This design was run with a modified .lib file in place of the original IHP SG13G2 PDK's. Gate delays, capacitances and power were changed (see the excerpt below), so these are not the results of the original IHP SG13G2. The PDK's .lef, .gds and wire RC files are unchanged.

File: config.mk
export PLATFORM = ihp-sg13g2
export DESIGN_NAME = key_event_queue
export DESIGN_NICKNAME = d
export VERILOG_FILES = /design/src/rtl/key_event_queue.sv
export SDC_FILE = /design/constraint.sdc
export NUM_CORES = 1
export LEC_CHECK = 0
export BUFFER_PORTS_ARGS = -buffer_cell sg13g2_buf_1
export CAP_MARGIN = 10
export CORE_AREA = 25 25 101 104
export CTS_CLUSTER_DIAMETER = 60
export CTS_CLUSTER_SIZE = 8
export DETAILED_ROUTE_END_ITERATION = 12
export DIE_AREA = 0 0 126 129
export LIB_FILES = /design/modified/sg13g2_stdcell_typ_1p20V_25C.lib
export PLACE_DENSITY_LB_ADDON = 0.08
export RECOVER_POWER = 100
export SYNTH_ARGS = -nofsm -noshare
export SYNTH_HDL_FRONTEND = slang
export SYNTH_SLANG_ARGS = --single-unit
File: constraint.sdc
create_clock -name clock -period 1.05 [get_ports clock]
set_clock_uncertainty 0.05 [all_clocks]
set_input_delay 0.21 -clock clock [delete_from_list [all_inputs] [get_ports clock]]
set_output_delay 0.21 -clock clock [all_outputs]
set_load 0.05 [all_outputs]
File: src/rtl/key_event_queue.sv
// Key event queue between the keyboard decoder and game logic.
// Four-phase ready/read_fin handshakes on both sides; flush, occupancy and drop stats.
module key_event_queue #(
  parameter int unsigned DATA_WIDTH     = 3,
  parameter int unsigned DEPTH          = 4,
  parameter int unsigned LOG2_DEPTH     = $clog2(DEPTH),
  parameter int unsigned DROP_CNT_WIDTH = 8
) (
  input  logic                      clock,
  input  logic                      reset,
  input  logic                      in_ready,
  input  logic [DATA_WIDTH-1:0]     in_data,
  output logic                      in_read_fin,
  output logic                      out_ready,
  output logic [DATA_WIDTH-1:0]     out_data,
  input  logic                      out_read_fin,
  input  logic                      flush,
  output logic [LOG2_DEPTH:0]       count,
  output logic [DROP_CNT_WIDTH-1:0] drop_count
);

  localparam logic [LOG2_DEPTH:0] DepthCnt = (LOG2_DEPTH+1)'(DEPTH);

  typedef enum logic {UIdle, UAck} ustate_e;
  typedef enum logic [1:0] {DIdle, DOffer, DWaitLow} dstate_e;

  ustate_e u_state_q, u_state_d;
  dstate_e d_state_q, d_state_d;

  logic [DATA_WIDTH-1:0]     mem_q [DEPTH];
  logic [LOG2_DEPTH-1:0]     wr_ptr_q, wr_ptr_d;
  logic [LOG2_DEPTH-1:0]     rd_ptr_q, rd_ptr_d;
  logic [LOG2_DEPTH:0]       count_q, count_d;
  logic [DROP_CNT_WIDTH-1:0] drop_q, drop_d;
  logic [DATA_WIDTH-1:0]     out_data_q, out_data_d;

  logic capture, load, pop, push, drop, full;

  // Upstream: one capture per handshake, acknowledged regardless of queue space.
  always_comb begin
    u_state_d = u_state_q;
    capture   = 1'b0;
    case (u_state_q)
      UIdle: begin
        if (in_ready) begin
          capture   = 1'b1;
          u_state_d = UAck;
        end
      end
      UAck: begin
        if (!in_ready) u_state_d = UIdle;
      end
      default: u_state_d = UIdle;
    endcase
  end

  // Downstream: out_data is latched on entry to DOffer so it stays stable while offered.
  always_comb begin
    d_state_d = d_state_q;
    load      = 1'b0;
    pop       = 1'b0;
    case (d_state_q)
      DIdle: begin
        if (!flush && (count_q != '0) && !out_read_fin) begin
          load      = 1'b1;
          d_state_d = DOffer;
        end
      end
      DOffer: begin
        if (flush) begin
          d_state_d = out_read_fin ? DWaitLow : DIdle;
        end else if (out_read_fin) begin
          pop       = 1'b1;
          d_state_d = DWaitLow;
        end
      end
      DWaitLow: begin
        if (!out_read_fin) d_state_d = DIdle;
      end
      default: d_state_d = DIdle;
    endcase
  end

  assign full = (count_q == DepthCnt);
  // A same-cycle pop frees the head slot, so a full queue still accepts the event.
  assign push = capture && !flush && (!full || pop);
  assign drop = capture && !flush && full && !pop;

  always_comb begin
    wr_ptr_d   = wr_ptr_q;
    rd_ptr_d   = rd_ptr_q;
    count_d    = count_q;
    drop_d     = drop_q;
    out_data_d = out_data_q;
    if (flush) begin
      wr_ptr_d = '0;
      rd_ptr_d = '0;
      count_d  = '0;
    end else begin
      if (push) wr_ptr_d = wr_ptr_q + LOG2_DEPTH'(1);
      if (pop)  rd_ptr_d = rd_ptr_q + LOG2_DEPTH'(1);
      case ({push, pop})
        2'b10:   count_d = count_q + (LOG2_DEPTH+1)'(1);
        2'b01:   count_d = count_q - (LOG2_DEPTH+1)'(1);
        default: count_d = count_q;
      endcase
    end
    if (drop && (drop_q != '1)) drop_d = drop_q + DROP_CNT_WIDTH'(1);
    if (load) out_data_d = mem_q[rd_ptr_q];
  end

  always_ff @(posedge clock or posedge reset) begin
    if (reset) begin
      u_state_q  <= UIdle;
      d_state_q  <= DIdle;
      wr_ptr_q   <= '0;
      rd_ptr_q   <= '0;
      count_q    <= '0;
      drop_q     <= '0;
      out_data_q <= '0;
    end else begin
      u_state_q  <= u_state_d;
      d_state_q  <= d_state_d;
      wr_ptr_q   <= wr_ptr_d;
      rd_ptr_q   <= rd_ptr_d;
      count_q    <= count_d;
      drop_q     <= drop_d;
      out_data_q <= out_data_d;
    end
  end

  always_ff @(posedge clock) begin
    if (push) mem_q[wr_ptr_q] <= in_data;
  end

  assign in_read_fin = (u_state_q == UAck);
  assign out_ready   = (d_state_q == DOffer);
  assign out_data    = out_data_q;
  assign count       = count_q;
  assign drop_count  = drop_q;

endmodule
File: ihp-sg13g2_excerpts/config.mk
# Excerpt of ihp-sg13g2/config.mk
# A value set with ?= is a default, which the design's own settings replace.
export DONT_USE_CELLS += \
sg13g2_lgcp_1 \
sg13g2_sighold \
sg13g2_slgcp_1 \
sg13g2_dfrbp_2
export MIN_ROUTING_LAYER    ?= Metal2
export MAX_ROUTING_LAYER    ?= Metal5
File: ihp-sg13g2_excerpts/tech.lef
# Excerpt of ihp-sg13g2/lef/sg13g2_tech.lef
LAYER Metal2
  TYPE ROUTING ;
  DIRECTION VERTICAL ;
  PITCH 0.48 ;
  WIDTH 0.20 ;
END Metal2
LAYER Metal3
  TYPE ROUTING ;
  DIRECTION HORIZONTAL ;
  PITCH 0.42 ;
  WIDTH 0.20 ;
END Metal3
LAYER Metal4
  TYPE ROUTING ;
  DIRECTION VERTICAL ;
  PITCH 0.48 ;
  WIDTH 0.20 ;
END Metal4
LAYER Metal5
  TYPE ROUTING ;
  DIRECTION HORIZONTAL ;
  PITCH 0.42 ;
  WIDTH 0.20 ;
END Metal5
# Excerpt of ihp-sg13g2/lef/sg13g2_stdcell.lef
SITE CoreSite
  CLASS CORE ;
  SIZE 0.48 BY 3.78 ;
END CoreSite
File: ihp-sg13g2_excerpts/setRC.tcl
# Excerpt of ihp-sg13g2/setRC.tcl
# kohm/um and pF/um, for estimates until the routed wires are extracted.
set_layer_rc -layer Metal2 -resistance 2.53519E-03 -capacitance 1.69121E-04
set_layer_rc -layer Metal3 -resistance 1.54329E-03 -capacitance 1.82832E-04
set_layer_rc -layer Metal4 -resistance 6.31424E-04 -capacitance 1.66454E-04
set_layer_rc -layer Metal5 -resistance 6.84051E-04 -capacitance 8.57431E-05
set_wire_rc -signal -resistance 2.07259E-03 -capacitance 1.73072E-04
set_wire_rc -clock -resistance 2.48603E-03 -capacitance 1.44812E-04
File: ihp-sg13g2_excerpts/modified/cells.lib
/* Modified .lib (not the original IHP SG13G2 values) */
/* An excerpt, not the whole library; the values are the modified ones that the flow read. It holds,
   for a selection of cell families, the type with the most total area after synthesis (run 1). It
   also covers part of the worst setup path after synthesis (run 1). Some of that path's arcs have
   their delay table, with only the index points near the path's slews and loads. Of an arc's
   conditions, only those that set its delay on the path are kept. Further tables are examples, with
   their first few index points only. Everything else is left out. */
/* /design/modified/sg13g2_stdcell_typ_1p20V_25C.lib (modified) */
library (sg13g2_stdcell_typ_1p20V_25C) {
  delay_model : table_lookup;
  capacitive_load_unit (1,pf);
  leakage_power_unit : "1pW";
  time_unit : "1ns";
  voltage_unit : "1V";
  nom_voltage : 1.2;
  power_lut_template (POWER_7x7ds1) {
    variable_1 : input_transition_time;
    variable_2 : total_output_net_capacitance;
  }
  lu_table_template (TIMING_DELAY_7x7ds1) {
    variable_1 : input_net_transition;
    variable_2 : total_output_net_capacitance;
  }
  power_lut_template (passive_POWER_7x1ds1) {
    variable_1 : input_transition_time;
  }
  cell (sg13g2_a21oi_1) {
    area : 9.072;
    cell_leakage_power : 84.713;
    pin (Y) {
      direction : "output";
      function : "!((A1*A2)+B1)";
      max_capacitance : 0.3;
      timing () {
        related_pin : "A1";
        timing_sense : negative_unate;
        timing_type : combinational;
        cell_rise (TIMING_DELAY_7x7ds1) {
          index_1 ("0.0186, 0.0966, 0.174");
          index_2 ("0.001, 0.0234");
          values ( \
            "0.0431574, 0.164407", \
            "0.066836, 0.194269", \
            "0.0797977, 0.219376" \
          );
        }
      }
    }
    pin (A1) {
      direction : "input";
      capacitance : 0.00262211;
    }
    pin (A2) {
      direction : "input";
      capacitance : 0.00265306;
    }
    pin (B1) {
      direction : "input";
      capacitance : 0.00250411;
    }
  }
  cell (sg13g2_and2_1) {
    area : 9.072;
    cell_leakage_power : 99.0792;
    pin (X) {
      direction : "output";
      function : "(A*B)";
      max_capacitance : 0.3;
      timing () {
        related_pin : "A";
        timing_sense : positive_unate;
        timing_type : combinational;
        cell_rise (TIMING_DELAY_7x7ds1) {
          index_1 ("0.0186, 0.0966, 0.174");
          index_2 ("0.001, 0.0234");
          values ( \
            "0.0550269, 0.112118", \
            "0.0817444, 0.139643", \
            "0.0992771, 0.157862" \
          );
        }
      }
    }
    pin (A) {
      direction : "input";
      capacitance : 0.00251713;
    }
    pin (B) {
      direction : "input";
      capacitance : 0.00251076;
    }
  }
  cell (sg13g2_buf_8) {
    area : 23.5872;
    cell_leakage_power : 609.567;
    pin (X) {
      direction : "output";
      function : "A";
      max_capacitance : 2.4;
      timing () {
        related_pin : "A";
        timing_sense : positive_unate;
        timing_type : combinational;
        cell_fall (TIMING_DELAY_7x7ds1) {
          index_1 ("0.0966, 0.174");
          index_2 ("0.001, 0.1872");
          values ( \
            "0.102202, 0.17029", \
            "0.127436, 0.197731" \
          );
        }
      }
    }
    pin (A) {
      direction : "input";
      capacitance : 0.00813749;
    }
  }
  cell (sg13g2_dfrbpq_1) {
    area : 48.9888;
    cell_leakage_power : 393.097;
    pin (Q) {
      direction : "output";
      function : "IQ";
      max_capacitance : 0.3;
      timing () {
        related_pin : "CLK";
        timing_sense : non_unate;
        timing_type : rising_edge;
        cell_fall (TIMING_DELAY_7x7ds1) {
          index_1 ("0.0186, 0.0966");
          index_2 ("0.0648, 0.108, 0.18");
          values ( \
            "0.358022, 0.471779, 0.660989", \
            "0.403054, 0.516631, 0.70639" \
          );
        }
      }
    }
    pin (CLK) {
      direction : "input";
      capacitance : 0.00240962;
      internal_power () {
        rise_power (passive_POWER_7x1ds1) {
          index_1 ("0.0186, 0.0966");
          values ( \
            "0.0082851, 0.00799537" \
          );
        }
      }
    }
    pin (D) {
      direction : "input";
      capacitance : 0.00123507;
    }
    pin (RESET_B) {
      direction : "input";
      capacitance : 0.00442539;
    }
    ff (IQ,IQN) {
      clear : "RESET_B'";
      clocked_on : "CLK";
      next_state : "D";
    }
  }
  cell (sg13g2_inv_1) {
    area : 5.4432;
    cell_leakage_power : 66.7834;
    pin (Y) {
      direction : "output";
      function : "!(A)";
      max_capacitance : 0.3;
      timing () {
        related_pin : "A";
        timing_sense : negative_unate;
        timing_type : combinational;
        cell_rise (TIMING_DELAY_7x7ds1) {
          index_1 ("0.0186, 0.0966, 0.174");
          index_2 ("0.001, 0.0234");
          values ( \
            "0.0162461, 0.0670686", \
            "0.0314684, 0.100629", \
            "0.0390728, 0.127214" \
          );
        }
      }
    }
    pin (A) {
      direction : "input";
      capacitance : 0.00335492;
    }
  }
  cell (sg13g2_mux2_1) {
    area : 18.144;
    cell_leakage_power : 194.608;
    pin (X) {
      direction : "output";
      function : "(!S*A0)+(S*A1)";
      max_capacitance : 0.3;
      timing () {
        related_pin : "S";
        timing_sense : negative_unate;
        timing_type : combinational;
        when : "(A0 * !A1)";
        cell_fall (TIMING_DELAY_7x7ds1) {
          index_1 ("0.0186, 0.0966, 0.174");
          index_2 ("0.001, 0.0234");
          values ( \
            "0.0873224, 0.128951", \
            "0.108355, 0.149938", \
            "0.121758, 0.163266" \
          );
        }
      }
      internal_power () {
        related_pin : "S";
        rise_power (POWER_7x7ds1) {
          index_1 ("0.0186, 0.0966");
          index_2 ("0.001, 0.0234, 0.039");
          values ( \
            "0.0061722, 0.00643101, 0.00644971", \
            "0.00611009, 0.00635578, 0.00639549" \
          );
        }
      }
    }
    pin (A0) {
      direction : "input";
      capacitance : 0.00275274;
    }
    pin (A1) {
      direction : "input";
      capacitance : 0.00285576;
    }
    pin (S) {
      direction : "input";
      capacitance : 0.00499981;
    }
  }
  cell (sg13g2_nand3_1) {
    area : 9.072;
    pin (Y) {
      direction : "output";
      function : "!(A*B*C)";
      max_capacitance : 0.3;
      timing () {
        related_pin : "C";
        timing_sense : negative_unate;
        timing_type : combinational;
        cell_fall (TIMING_DELAY_7x7ds1) {
          index_1 ("0.0186, 0.0966");
          index_2 ("0.001, 0.0234");
          values ( \
            "0.0360052, 0.121283", \
            "0.0522225, 0.140971" \
          );
        }
      }
    }
    pin (A) {
      direction : "input";
      capacitance : 0.00345572;
    }
    pin (B) {
      direction : "input";
      capacitance : 0.00361139;
    }
    pin (C) {
      direction : "input";
      capacitance : 0.003575;
    }
  }
  cell (sg13g2_nand4_1) {
    area : 10.8864;
    cell_leakage_power : 47.6173;
    pin (Y) {
      direction : "output";
      function : "!(A*B*C*D)";
      max_capacitance : 0.3;
    }
    pin (A) {
      direction : "input";
      capacitance : 0.00344524;
    }
    pin (B) {
      direction : "input";
      capacitance : 0.00361241;
    }
    pin (C) {
      direction : "input";
      capacitance : 0.00363488;
    }
    pin (D) {
      direction : "input";
      capacitance : 0.00359921;
    }
  }
  cell (sg13g2_nor2_1) {
    area : 7.2576;
    cell_leakage_power : 58.0465;
    pin (Y) {
      direction : "output";
      function : "!(A+B)";
      max_capacitance : 0.3;
      internal_power () {
        related_pin : "B";
        rise_power (POWER_7x7ds1) {
          index_1 ("0.0186, 0.0966");
          index_2 ("0.001, 0.0234, 0.039");
          values ( \
            "0.00152439, 0.00180951, 0.00181122", \
            "0.00146746, 0.00163666, 0.0016609" \
          );
        }
      }
    }
    pin (A) {
      direction : "input";
      capacitance : 0.00301027;
    }
    pin (B) {
      direction : "input";
      capacitance : 0.00288987;
    }
  }
  cell (sg13g2_nor2_2) {
    area : 10.8864;
    pin (Y) {
      direction : "output";
      function : "!(A+B)";
      max_capacitance : 0.3;
      timing () {
        related_pin : "A";
        timing_sense : negative_unate;
        timing_type : combinational;
        cell_rise (TIMING_DELAY_7x7ds1) {
          index_1 ("0.174, 0.3294");
          index_2 ("0.001, 0.0234, 0.039");
          values ( \
            "0.0641477, 0.138228, 0.180235", \
            "0.0762315, 0.170695, 0.21901" \
          );
        }
      }
    }
    pin (A) {
      direction : "input";
      capacitance : 0.00574529;
    }
    pin (B) {
      direction : "input";
      capacitance : 0.00554828;
    }
  }
  cell (sg13g2_nor4_1) {
    area : 10.8864;
    pin (Y) {
      direction : "output";
      function : "!(A+B+C+D)";
      max_capacitance : 0.3;
      timing () {
        related_pin : "B";
        timing_sense : negative_unate;
        timing_type : combinational;
        cell_rise (TIMING_DELAY_7x7ds1) {
          index_1 ("0.0186, 0.0966");
          index_2 ("0.001, 0.0234, 0.039");
          values ( \
            "0.0954368, 0.324922, 0.48251", \
            "0.11699, 0.347532, 0.505635" \
          );
        }
      }
    }
    pin (A) {
      direction : "input";
      capacitance : 0.00295688;
    }
    pin (B) {
      direction : "input";
      capacitance : 0.00297297;
    }
    pin (C) {
      direction : "input";
      capacitance : 0.00294261;
    }
    pin (D) {
      direction : "input";
      capacitance : 0.00280426;
    }
  }
  cell (sg13g2_o21ai_1) {
    area : 9.072;
    cell_leakage_power : 107.644;
    pin (Y) {
      direction : "output";
      function : "!((A1+A2)*B1)";
      max_capacitance : 0.3;
      timing () {
        related_pin : "A1";
        timing_sense : negative_unate;
        timing_type : combinational;
        cell_rise (TIMING_DELAY_7x7ds1) {
          index_1 ("0.0186, 0.0966, 0.174");
          index_2 ("0.001, 0.0234, 0.039");
          values ( \
            "0.070852, 0.237045, 0.350843", \
            "0.101069, 0.271394, 0.385492", \
            "0.120717, 0.300791, 0.415307" \
          );
        }
      }
    }
    pin (A1) {
      direction : "input";
      capacitance : 0.00421444;
    }
    pin (A2) {
      direction : "input";
      capacitance : 0.00417575;
    }
    pin (B1) {
      direction : "input";
      capacitance : 0.00401204;
    }
  }
  cell (sg13g2_or2_1) {
    area : 9.072;
    cell_leakage_power : 81.5754;
    pin (X) {
      direction : "output";
      function : "(A+B)";
      max_capacitance : 0.3;
      timing () {
        related_pin : "A";
        timing_sense : positive_unate;
        timing_type : combinational;
        cell_rise (TIMING_DELAY_7x7ds1) {
          index_1 ("0.0186, 0.0966, 0.174");
          index_2 ("0.001, 0.0234");
          values ( \
            "0.049039, 0.106437", \
            "0.0813714, 0.139224", \
            "0.102222, 0.160832" \
          );
        }
      }
    }
    pin (A) {
      direction : "input";
      capacitance : 0.00229594;
    }
    pin (B) {
      direction : "input";
      capacitance : 0.00213632;
    }
  }
  cell (sg13g2_tiehi) {
    area : 7.2576;
    cell_leakage_power : 33.0977;
    pin (L_HI) {
      direction : "output";
      function : "1";
    }
  }
  cell (sg13g2_xor2_1) {
    area : 14.5152;
    cell_leakage_power : 109.042;
    pin (X) {
      direction : "output";
      function : "(A^B)";
      max_capacitance : 0.3;
      timing () {
        related_pin : "A";
        timing_sense : non_unate;
        timing_type : combinational;
        cell_rise (TIMING_DELAY_7x7ds1) {
          index_1 ("0.0186, 0.0966");
          index_2 ("0.001, 0.0234");
          values ( \
            "0.0387593, 0.12584", \
            "0.0576441, 0.147686" \
          );
        }
      }
    }
    pin (A) {
      direction : "input";
      capacitance : 0.00620489;
    }
    pin (B) {
      direction : "input";
      capacitance : 0.00554646;
    }
  }
}
# results with the modified .lib
# Cells and area after synthesis (run 1), for the excerpt's cell types
# cell count area_um2
set synth_cells_by_type {}
lappend synth_cells_by_type {dfrbpq_1 33 1616.6}
lappend synth_cells_by_type {mux2_1 21 381.0}
lappend synth_cells_by_type {nor2_1 11 79.8}
lappend synth_cells_by_type {nand4_1 7 76.2}
lappend synth_cells_by_type {xor2_1 4 58.1}
lappend synth_cells_by_type {nor4_1 5 54.4}
lappend synth_cells_by_type {inv_1 8 43.5}
lappend synth_cells_by_type {o21ai_1 4 36.3}
lappend synth_cells_by_type {and2_1 3 27.2}
lappend synth_cells_by_type {nand3_1 3 27.2}
lappend synth_cells_by_type {buf_8 1 23.6}
lappend synth_cells_by_type {a21oi_1 2 18.1}
lappend synth_cells_by_type {or2_1 2 18.1}
lappend synth_cells_by_type {nor2_2 1 10.9}
lappend synth_cells_by_type {tiehi 1 7.3}
lappend synth_cells_by_type {{other types (13)} 30 388.2}
lappend synth_cells_by_type {{all cells} 136 2866.7}

# Cell delays on the worst setup path before layout (run 1)
# Ideal clock, no wire load.
dict set report synth_path_start {
  path_type {flip-flop to flip-flop}
  launch_clock_arrival_ns 0.0000
}
# cell arc edges input_transition_ns load_pF cell_delay_ns
set synth_arcs {}
lappend synth_arcs {dfrbpq_1 {CLK -> Q} {rise -> fall} 0.0000 0.0696 0.3599}
lappend synth_arcs {nor2_2 {A -> Y} {fall -> rise} 0.2574 0.0127 0.1149}
lappend synth_arcs {nand3_1 {C -> Y} {rise -> fall} 0.0928 0.0172 0.1154}
lappend synth_arcs {buf_8 {A -> X} {fall -> fall} 0.1298 0.0320 0.1245}
lappend synth_arcs {nor4_1 {B -> Y} {fall -> rise} 0.0321 0.0050 0.1407}
lappend synth_arcs {mux2_1 {S -> X} {rise -> fall} 0.1314 0.0012 0.1148}
dict set report synth_capture {
  arrival_ns 0.9703
  required_time_ns 0.8582
  path_slack_ns -0.1120
}

# results with the modified .lib
==> results of run 1 <==
[cell type report]
cell class | instances | area [um^2]
clock buffers | 16 | 194
multi-input cells | 91 | 1160
inverters | 8 | 43.5
tie cells | 12 | 87.1
repair buffers | 46 | 414
fillers | 296 | 2160
flip-flops and latches | 33 | 1630
[per-layer routing]
| metal | GRT usage [%] | wire length (um) |
|---|---|---|
| Metal2 | 11.9 | 2630 |
| Metal3 | 6.86 | 2190 |
| Metal4 | 0 | 19 |
| Metal5 | 0 | 0 |
[final timing paths]
kind / to / slack (ns)
setup / recovery: out_ready / 0.05
hold / removal: in_read_fin / 0.05
setup reg to reg: mem_q[2][0] / 0.08
hold reg to reg: out_data[2] / 0.27
max in group asynchronous: d_state_q[1] / 0.40
min in group asynchronous: count[1] / 0.25
[cell families (layout without fill, tap and decap cells)]
| family | Yosys count | count (layout) | synth area share [%] |
|---|---|---|---|
| compound gates | 9 | 9 | 3.23 |
| xor+xnor | 6 | 6 | 3.04 |
| buf+inv | 11 | 70 | 2.85 |
| flops | 33 | 33 | 56.4 |
| mux | 24 | 24 | 17.3 |
| other cells | 1 | 12 | 0.253 |
| simple gates | 52 | 52 | 17.0 |
[synth_stat cells (all sizes together) (4+ instances only)]
cell,n,area (um^2)
dfrbpq,33,1620
inv,8,43.5
mux2,21,381
nand2,5,36.3
nand2b,4,36.3
nand4,7,76.2
nor2,12,90.7
nor3,5,45.4
nor4,6,76.2
o21ai,4,36.3
xor2,4,58.1
[cell usage in the layout, fill, tap and decap left out]
master           instances
sg13g2_and2_1            3
sg13g2_buf_8             3
sg13g2_or2_1             2
sg13g2_buf_2            16
sg13g2_inv_1             8
sg13g2_o21ai_1           4
sg13g2_nor2_2            1
sg13g2_buf_1            32
sg13g2_nand2b_1          4
sg13g2_nor2b_1           2
sg13g2_nand4_1           7
sg13g2_tiehi            12
sg13g2_mux2_1           21
sg13g2_nand3_1           3
sg13g2_nor3_1            5
sg13g2_xnor2_1           2
sg13g2_nor4_2            1
sg13g2_buf_4            11
sg13g2_a21o_1            1
sg13g2_xor2_1            4
sg13g2_nor2_1           11
sg13g2_mux4_1            3
sg13g2_nand3b_1          1
sg13g2_dfrbpq_2          8
sg13g2_a21oi_1           2
sg13g2_nor4_1            5
sg13g2_dfrbpq_1         25
sg13g2_nor2b_2           1
sg13g2_nand2_1           5
sg13g2_a221oi_1          1
sg13g2_a22oi_1           1
sg13g2_and3_1            1
[metrics by stage]
stage | setup slack (ns) | std cells | total power [mW] | setup TNS (ns)
CTS | 0.00926 | 203 | 2.73 | 0
detailed placement | 0.0131 | 187 | 1.93 | 0
finish | 0.0545 | 206 | 2.72 | 0
floorplan | -0.00914 | 147 | 1.80 | -0.00914
global route | -0.0103 | 206 | 2.86 | -0.0135
global placement | 0.0474 | 187 | 1.92 | 0
[report_power, final]
group / internal, mW / switching, mW / total (mW)
registers: 1.44 / 0.0624 / 1.50
clock network: 0.497 / 0.292 / 0.789
logic: 0.154 / 0.271 / 0.425
[worst max-delay path, cell delays in order, from the launching register on]
cell and delay [ns]:
sg13g2_dfrbpq_2 0.22, sg13g2_buf_2 0.08, sg13g2_nor2b_2 0.11, sg13g2_buf_8 0.10
[timing repair]
| item | CTS | global route |
|---|---|---|
| setup endpoints to repair | 3 | 11 |
| pin swaps | 0 | 1 |
| resized for setup | 7 | 10 |
| setup buffers | 0 | 3 |
| endpoints found under the hold margin | 0 | 0 |
[state kept, by name (all words and copies together), names as in the netlist]
signal / count
d_state_q: 2
count: 3
out_data: 3
drop_count: 8
rd_ptr_q: 2
wr_ptr_q: 2
mem_q: 12
in_read_fin: 1
==> report_table.html, run 1 <==
<table>
<tr><th>Metric</th><th>Value</th></tr>
<tr><th colspan="2">STA</th></tr>
<tr><td>Post-route clock period utilization</td><td>94.8%</td></tr>
<tr><td>Measured slew at the worst slew-check pin</td><td>0.257 ns</td></tr>
<tr><td>Clock period minus worst slack</td><td>0.995 ns</td></tr>
<tr><td>Number of endpoints with negative hold slack in the final report</td><td>0</td></tr>
<tr><td>Pins over their fanout limit</td><td>0</td></tr>
<tr><td>Tightest hold margin</td><td>0.0515 ns</td></tr>
<tr><td>Maximum frequency from static timing analysis</td><td>1000 MHz</td></tr>
<tr><td>Max-slew headroom at the worst pin</td><td>89.7%</td></tr>
<tr><td>RSZ-0062 raised after global routing</td><td>yes</td></tr>
<tr><td>Number of slew-limit violations in the final report</td><td>0</td></tr>
<tr><td>Final setup violation count</td><td>0</td></tr>
<tr><th colspan="2">Job</th></tr>
<tr><td>Max Cap Violations</td><td>0</td></tr>
<tr><th colspan="2">Synth</th></tr>
<tr><td>Count of unique library cells instantiated by Yosys</td><td>28</td></tr>
<tr><td>Cell count after synthesis</td><td>136</td></tr>
<tr><td>Share of synthesized area occupied by flip-flops and latches</td><td>56.4%</td></tr>
<tr><td>Synth warnings</td><td>1</td></tr>
<tr><td>Area of the mapped netlist</td><td>0.00287 mm^2</td></tr>
<tr><td>Post-Syn Area per Cell</td><td>21.1 um^2</td></tr>
<tr><td>Synthesis-stage register bit count</td><td>33</td></tr>
<tr><td>Primary flip-flop cell chosen by synthesis mapping</td><td>sg13g2_dfrbpq_1</td></tr>
<tr><th colspan="2">Cells and area</th></tr>
<tr><td>Nets</td><td>209</td></tr>
<tr><td>Number of antenna cells inserted</td><td>0</td></tr>
<tr><td>Fraction of final layout cells with drive strength greater than 1</td><td>19.9%</td></tr>
<tr><td>Area growth, synth to finish</td><td>23.3%</td></tr>
<tr><td>Layout Utilization</td><td>62.0%</td></tr>
<tr><td>Post-Layout Inst Area</td><td>0.00353 mm^2</td></tr>
<tr><th colspan="2">Placed design</th></tr>
<tr><td>Cell area after placement</td><td>0.00326 mm^2</td></tr>
<tr><td>Half-perimeter wire length of the detailed placement result</td><td>3650 um</td></tr>
<tr><td>RD Place Congestion</td><td>0.487</td></tr>
<tr><td>Input/output buffers</td><td>23</td></tr>
<tr><th colspan="2">Setup path</th></tr>
<tr><td>Worst-case reg-to-reg path depth</td><td>4</td></tr>
<tr><td>Critical path start-end classification</td><td>reg2out</td></tr>
<tr><td>Highest net fanout along the worst path</td><td>3</td></tr>
<tr><td>Critical path required time</td><td>0.79 ns</td></tr>
<tr><td>Critical register-to-register path startpoint</td><td>in_read_fin</td></tr>
<tr><td>Critical Path Source</td><td>d_state_q[0]</td></tr>
<tr><td>Nature of the critical path startpoint</td><td>register</td></tr>
<tr><td>Crit path capture type</td><td>output port</td></tr>
<tr><td>WP data arrival</td><td>0.74 ns</td></tr>
<tr><th colspan="2">Power</th></tr>
<tr><td>Lkg Pwr</td><td>97.1 nW</td></tr>
<tr><td>Power density over the cells</td><td>769 mW/mm^2</td></tr>
<tr><td>Worst vdd rail ir drop</td><td>4.09 mV</td></tr>
<tr><th colspan="2">Clock network</th></tr>
<tr><td>H-tree levels</td><td>3</td></tr>
<tr><td>Cts bufs inserted</td><td>9</td></tr>
<tr><td>Maximum root-to-sink buffer count</td><td>2</td></tr>
<tr><td>Clock transition at the register clock pins on the worst setup and hold paths after CTS</td><td>0.04 ns</td></tr>
<tr><td>Clock tree from TritonCTS</td><td>built</td></tr>
<tr><td>Sink count of the clock tree</td><td>33</td></tr>
<tr><td>Root buffer cell</td><td>sg13g2_buf_4</td></tr>
<tr><td>Insertion delay of the later-clocked pin in the worst-skew pair</td><td>0.22 ns</td></tr>
<tr><td>CTS hold repair buffers</td><td>0</td></tr>
<tr><th colspan="2">Run status</th></tr>
<tr><td>Status</td><td>finished, final reports clean</td></tr>
<tr><th colspan="2">Floorplan</th></tr>
<tr><td>Starting Density</td><td>50.3%</td></tr>
<tr><td>Number of placement rows</td><td>20</td></tr>
<tr><td>Vert. Die Dim</td><td>129 um</td></tr>
<tr><td>Core area</td><td>0.00570 mm^2</td></tr>
<tr><td>Die Outline Area</td><td>0.0163 mm^2</td></tr>
<tr><td>Die X-Extent</td><td>126 um</td></tr>
<tr><td>Ports</td><td>24</td></tr>
<tr><td>Count of inserted tapcells</td><td>0</td></tr>
<tr><th colspan="2">Routing</th></tr>
<tr><td>Total detailed-routing wirelength</td><td>4840 um</td></tr>
<tr><td>Initial DRC count</td><td>72</td></tr>
<tr><td>Remaining design rule violation count</td><td>0</td></tr>
<tr><td>Antenna Nets Post-Route</td><td>0</td></tr>
<tr><td>Number of search-and-repair iterations in the first detailed-routing pass</td><td>4</td></tr>
<tr><td>Total via count after detailed routing</td><td>1162</td></tr>
<tr><td>Average wire length per cell after detail routing</td><td>23.5 um</td></tr>
<tr><td>Avg Vias per Cell</td><td>5.64</td></tr>
<tr><th colspan="2">Global route</th></tr>
<tr><td>Overall global routing resource usage</td><td>4.53%</td></tr>
<tr><td>Number of global-route vias before repair</td><td>1267</td></tr>
<tr><td>Antenna violations before repair</td><td>0</td></tr>
<tr><td>Global-route wire length before repair</td><td>7980 um</td></tr>
<tr><td>Pin count of the biggest net entering global routing</td><td>9</td></tr>
<tr><td>Grt total ovfl</td><td>0</td></tr>
<tr><th colspan="2">Hold path</th></tr>
<tr><td>Launch point of the worst hold path</td><td>in_ready</td></tr>
<tr><td>Worst hold path type</td><td>in2reg</td></tr>
<tr><td>Hold path cells</td><td>1</td></tr>
</table>
Power figures use the tool's default switching activity.
==> inputs of run 2 (changes only) <==
--- a/config.mk
+++ b/config.mk
@@ -14,7 +14,6 @@
 export DIE_AREA = 0 0 126 129
 export LIB_FILES = /design/modified/sg13g2_stdcell_typ_1p20V_25C.lib
 export PLACE_DENSITY_LB_ADDON = 0.08
-export RECOVER_POWER = 100
 export SYNTH_ARGS = -nofsm -noshare
 export SYNTH_HDL_FRONTEND = slang
 export SYNTH_SLANG_ARGS = --single-unit
# results with the modified .lib
==> report_table.html, run 2 (synthesized netlist as in run 1, its figures left out) <==
<table>
<tr><th>Metric</th><th>Value</th></tr>
<tr><th colspan="2">Floorplan</th></tr>
<tr><td>Vert. Die Dim</td><td>129 um (unchanged)</td></tr>
<tr><td>Starting Density</td><td>50.3% (unchanged)</td></tr>
<tr><td>Ports</td><td>24 (unchanged)</td></tr>
<tr><td>Core area</td><td>0.00570 mm^2 (unchanged)</td></tr>
<tr><td>Count of inserted tapcells</td><td>0 (unchanged)</td></tr>
<tr><td>Die X-Extent</td><td>126 um (unchanged)</td></tr>
<tr><td>Number of placement rows</td><td>20 (unchanged)</td></tr>
<tr><td>Die Outline Area</td><td>0.0163 mm^2 (unchanged)</td></tr>
<tr><th colspan="2">Setup path</th></tr>
<tr><td>Critical path required time</td><td>0.79 ns (about the same)</td></tr>
<tr><td>Crit path capture type</td><td>output port (unchanged)</td></tr>
<tr><td>CP Cell Sequence</td><td>buf_2 -&gt; nor2b_2 -&gt; buf_8 (unchanged)</td></tr>
<tr><td>Worst path max stage delay</td><td>0.23 ns (was 0.22 ns)</td></tr>
<tr><td>WP data arrival</td><td>0.74 ns (about the same)</td></tr>
<tr><td>Critical path start-end classification</td><td>reg2out (unchanged)</td></tr>
<tr><td>Highest net fanout along the worst path</td><td>3 (unchanged)</td></tr>
<tr><td>Max stage delay cell, worst path</td><td>sg13g2_dfrbpq_2 (unchanged)</td></tr>
<tr><td>Nature of the critical path startpoint</td><td>register (unchanged)</td></tr>
<tr><th colspan="2">Power</th></tr>
<tr><td>Net switching power figure</td><td>626 uW (about the same)</td></tr>
<tr><td>Worst vdd rail ir drop</td><td>6.63 mV (was 4.09 mV)</td></tr>
<tr><td>Lkg Pwr</td><td>97.3 nW (was 97.1 nW)</td></tr>
<tr><td>Power density over the cells</td><td>769 mW/mm^2 (about the same)</td></tr>
<tr><td>Register share of total power</td><td>55.3% (was 55.4%)</td></tr>
<tr><td>Switching power as a share of total power</td><td>23.0% (about the same)</td></tr>
<tr><td>Int Power</td><td>2.09 mW (about the same)</td></tr>
<tr><td>Power share of the combinational group</td><td>15.6% (about the same)</td></tr>
<tr><td>Final Power</td><td>2.72 mW (about the same)</td></tr>
<tr><td>Fraction of power consumed by the clock network</td><td>29.0% (about the same)</td></tr>
<tr><th colspan="2">Placed design</th></tr>
<tr><td>Cell area after placement</td><td>0.00326 mm^2 (unchanged)</td></tr>
<tr><td>RD Place Congestion</td><td>0.487 (unchanged)</td></tr>
<tr><td>Placed cell count</td><td>187 (unchanged)</td></tr>
<tr><td>Half-perimeter wire length of the detailed placement result</td><td>3650 um (unchanged)</td></tr>
<tr><td>Input/output buffers</td><td>23 (unchanged)</td></tr>
<tr><th colspan="2">STA</th></tr>
<tr><td>Pins over their fanout limit</td><td>0 (unchanged)</td></tr>
<tr><td>Post-route clock period utilization</td><td>94.9% (was 94.8%)</td></tr>
<tr><td>Maximum frequency from static timing analysis</td><td>1000 MHz (about the same)</td></tr>
<tr><td>Clock period minus worst slack</td><td>0.997 ns (was 0.995 ns)</td></tr>
<tr><td>Max-slew headroom at the worst pin</td><td>89.7% (unchanged)</td></tr>
<tr><td>RSZ-0062 raised after global routing</td><td>yes (unchanged)</td></tr>
<tr><td>Number of endpoints with negative hold slack in the final report</td><td>0 (unchanged)</td></tr>
<tr><td>Measured slew at the worst slew-check pin</td><td>0.257 ns (unchanged)</td></tr>
<tr><td>TNS Setup</td><td>0 ns (unchanged)</td></tr>
<tr><td>Final setup violation count</td><td>0 (unchanged)</td></tr>
<tr><td>Number of slew-limit violations in the final report</td><td>0 (unchanged)</td></tr>
<tr><th colspan="2">Cells and area</th></tr>
<tr><td>Most common cell after layout, fill and taps aside</td><td>sg13g2_buf_1 (unchanged)</td></tr>
<tr><td>Post-route insts no fill</td><td>206 (unchanged)</td></tr>
<tr><td>Layout Utilization</td><td>62.1% (was 62.0%)</td></tr>
<tr><td>Largest register FFs</td><td>12 (unchanged)</td></tr>
<tr><td>Number of antenna cells inserted</td><td>0 (unchanged)</td></tr>
<tr><td>Area of combinational cells with multiple inputs</td><td>0.00116 mm^2 (unchanged)</td></tr>
<tr><td>Nets</td><td>209 (unchanged)</td></tr>
<tr><td>Post-Layout Inst Area</td><td>0.00354 mm^2 (was 0.00353 mm^2)</td></tr>
<tr><td>Fraction of final layout cells with drive strength greater than 1</td><td>20.9% (was 19.9%)</td></tr>
<tr><td>Area growth, synth to finish</td><td>23.4% (was 23.3%)</td></tr>
<tr><td>Commonest cells after routing, fill and taps aside</td><td>sg13g2_buf_1 (30), sg13g2_dfrbpq_1 (25), sg13g2_mux2_1 (21), sg13g2_buf_2 (18), sg13g2_tiehi (12) (was sg13g2_buf_1 (32), sg13g2_dfrbpq_1 (25), sg13g2_mux2_1 (21), sg13g2_buf_2 (16), sg13g2_tiehi (12))</td></tr>
<tr><td>Top reg by flops</td><td>mem_q (unchanged)</td></tr>
<tr><td>Number of inserted filler cells in the final layout</td><td>295 (was 296)</td></tr>
<tr><td>Register Area</td><td>0.00163 mm^2 (unchanged)</td></tr>
<tr><th colspan="2">Global route</th></tr>
<tr><td>Number of global-route vias before repair</td><td>1267 (unchanged)</td></tr>
<tr><td>Antenna violations before repair</td><td>0 (unchanged)</td></tr>
<tr><td>Pin count of the biggest net entering global routing</td><td>9 (unchanged)</td></tr>
<tr><td>Global-route wire length before repair</td><td>7980 um (unchanged)</td></tr>
<tr><td>Grt total ovfl</td><td>0 (unchanged)</td></tr>
<tr><td>Overall global routing resource usage</td><td>4.53% (unchanged)</td></tr>
<tr><th colspan="2">Clock network</th></tr>
<tr><td>Cts bufs inserted</td><td>9 (unchanged)</td></tr>
<tr><td>Root buffer cell</td><td>sg13g2_buf_4 (unchanged)</td></tr>
<tr><td>Insertion delay of the later-clocked pin in the worst-skew pair</td><td>0.22 ns (about the same)</td></tr>
<tr><td>Sink count of the clock tree</td><td>33 (unchanged)</td></tr>
<tr><td>Clock transition at the register clock pins on the worst setup and hold paths after CTS</td><td>0.04 ns (about the same)</td></tr>
<tr><td>Maximum root-to-sink buffer count</td><td>2 (unchanged)</td></tr>
<tr><td>H-tree levels</td><td>3 (unchanged)</td></tr>
<tr><td>Clock tree from TritonCTS</td><td>built (unchanged)</td></tr>
<tr><th colspan="2">Routing</th></tr>
<tr><td>Initial DRC count</td><td>73 (was 72)</td></tr>
<tr><td>Wire length on Metal3</td><td>2190 um (unchanged)</td></tr>
<tr><td>Top layer reached by signal wires</td><td>Metal4 (unchanged)</td></tr>
<tr><td>Avg Vias per Cell</td><td>5.66 (was 5.64)</td></tr>
<tr><td>Remaining design rule violation count</td><td>0 (unchanged)</td></tr>
<tr><td>Number of search-and-repair iterations in the first detailed-routing pass</td><td>4 (unchanged)</td></tr>
<tr><td>Average wire length per cell after detail routing</td><td>23.6 um (was 23.5 um)</td></tr>
<tr><td>Sum of routed wire segments on Metal2</td><td>2650 um (was 2630 um)</td></tr>
<tr><td>Total via count after detailed routing</td><td>1166 (was 1162)</td></tr>
<tr><td>Detail Route Metal4 WL</td><td>21 um (was 19 um)</td></tr>
<tr><td>Total detailed-routing wirelength</td><td>4860 um (was 4840 um)</td></tr>
<tr><td>Antenna Nets Post-Route</td><td>0 (unchanged)</td></tr>
<tr><th colspan="2">Job</th></tr>
<tr><td>Max Cap Violations</td><td>0 (unchanged)</td></tr>
<tr><th colspan="2">Hold path</th></tr>
<tr><td>Worst hold path type</td><td>in2reg (unchanged)</td></tr>
<tr><th colspan="2">Run status</th></tr>
<tr><td>Status</td><td>finished, final reports clean (unchanged)</td></tr>
</table>
run 2: changes by cell type in the layout (fill, tap and decap cells not counted):
cell          previous run  this run
sg13g2_buf_1            32        30
sg13g2_buf_2            16        18
run 2: power groups by stage:
| stage | clock network [mW] | registers (mW) | logic (mW) |
|---|---|---|---|
| floorplan | 0 | 1.65 | 0.147 |
| global placement | 0 | 1.52 | 0.406 |
| detailed placement | 0 | 1.52 | 0.408 |
| CTS | 0.805 | 1.51 | 0.420 |
| global route | 0.872 | 1.52 | 0.465 |
| finish | 0.790 | 1.50 | 0.426 |
run 2: critical path: cells and delay by family (launching register included):
family	cells	cell delay [ns]
DFF	1	0.23
buffers and inverters	2	0.18
and+or+nand+nor	1	0.11
run 2: per-layer routing:
metal   global-route usage, %  vias up
Metal1                      -      636
Metal2                   11.9      520
Metal3                   6.86       10
Metal4                      0        0
Metal5                      0        -
run 2: cell type report:
class | instances | share of cell area (%)
repair buffers | 46 | 11.8
multi-input cells | 91 | 32.9
inverters | 8 | 1.23
tie cells | 12 | 2.46
flip-flops and latches | 33 | 46.1
clock buffers | 16 | 5.49
run 2: timing repair:
action | 4_1_cts | 5_1_grt
hold buffers | 0 | 0
setup buffers | 0 | 3
pin swaps | 0 | 1
setup endpoints to repair | 3 | 11
endpoints found under the hold margin | 0 | 0
gates resized for setup | 7 | 10
run 2: path summary, 6_finish.rpt:
check	startpoint	to	slack, ns	cells after the start
min	in_ready	in_read_fin	0.05	1
max reg2reg	in_read_fin	mem_q[2][0]	0.08	4
min reg2reg	out_data[2]	out_data[2]	0.27	1
max	d_state_q[0]	out_ready	0.05	3
min in group asynchronous	reset	count[1]	0.25	2
max in group asynchronous	reset	d_state_q[1]	0.49	3
run 2: per-stage QoR:
step                      hold slack (ns)  setup slack [ns]
after floorplan                     0.198          -0.00914
after global placement              0.253            0.0474
after detailed placement            0.255            0.0131
after CTS                          0.0492           0.00926
after global routing               0.0305           -0.0103
final                              0.0514            0.0532
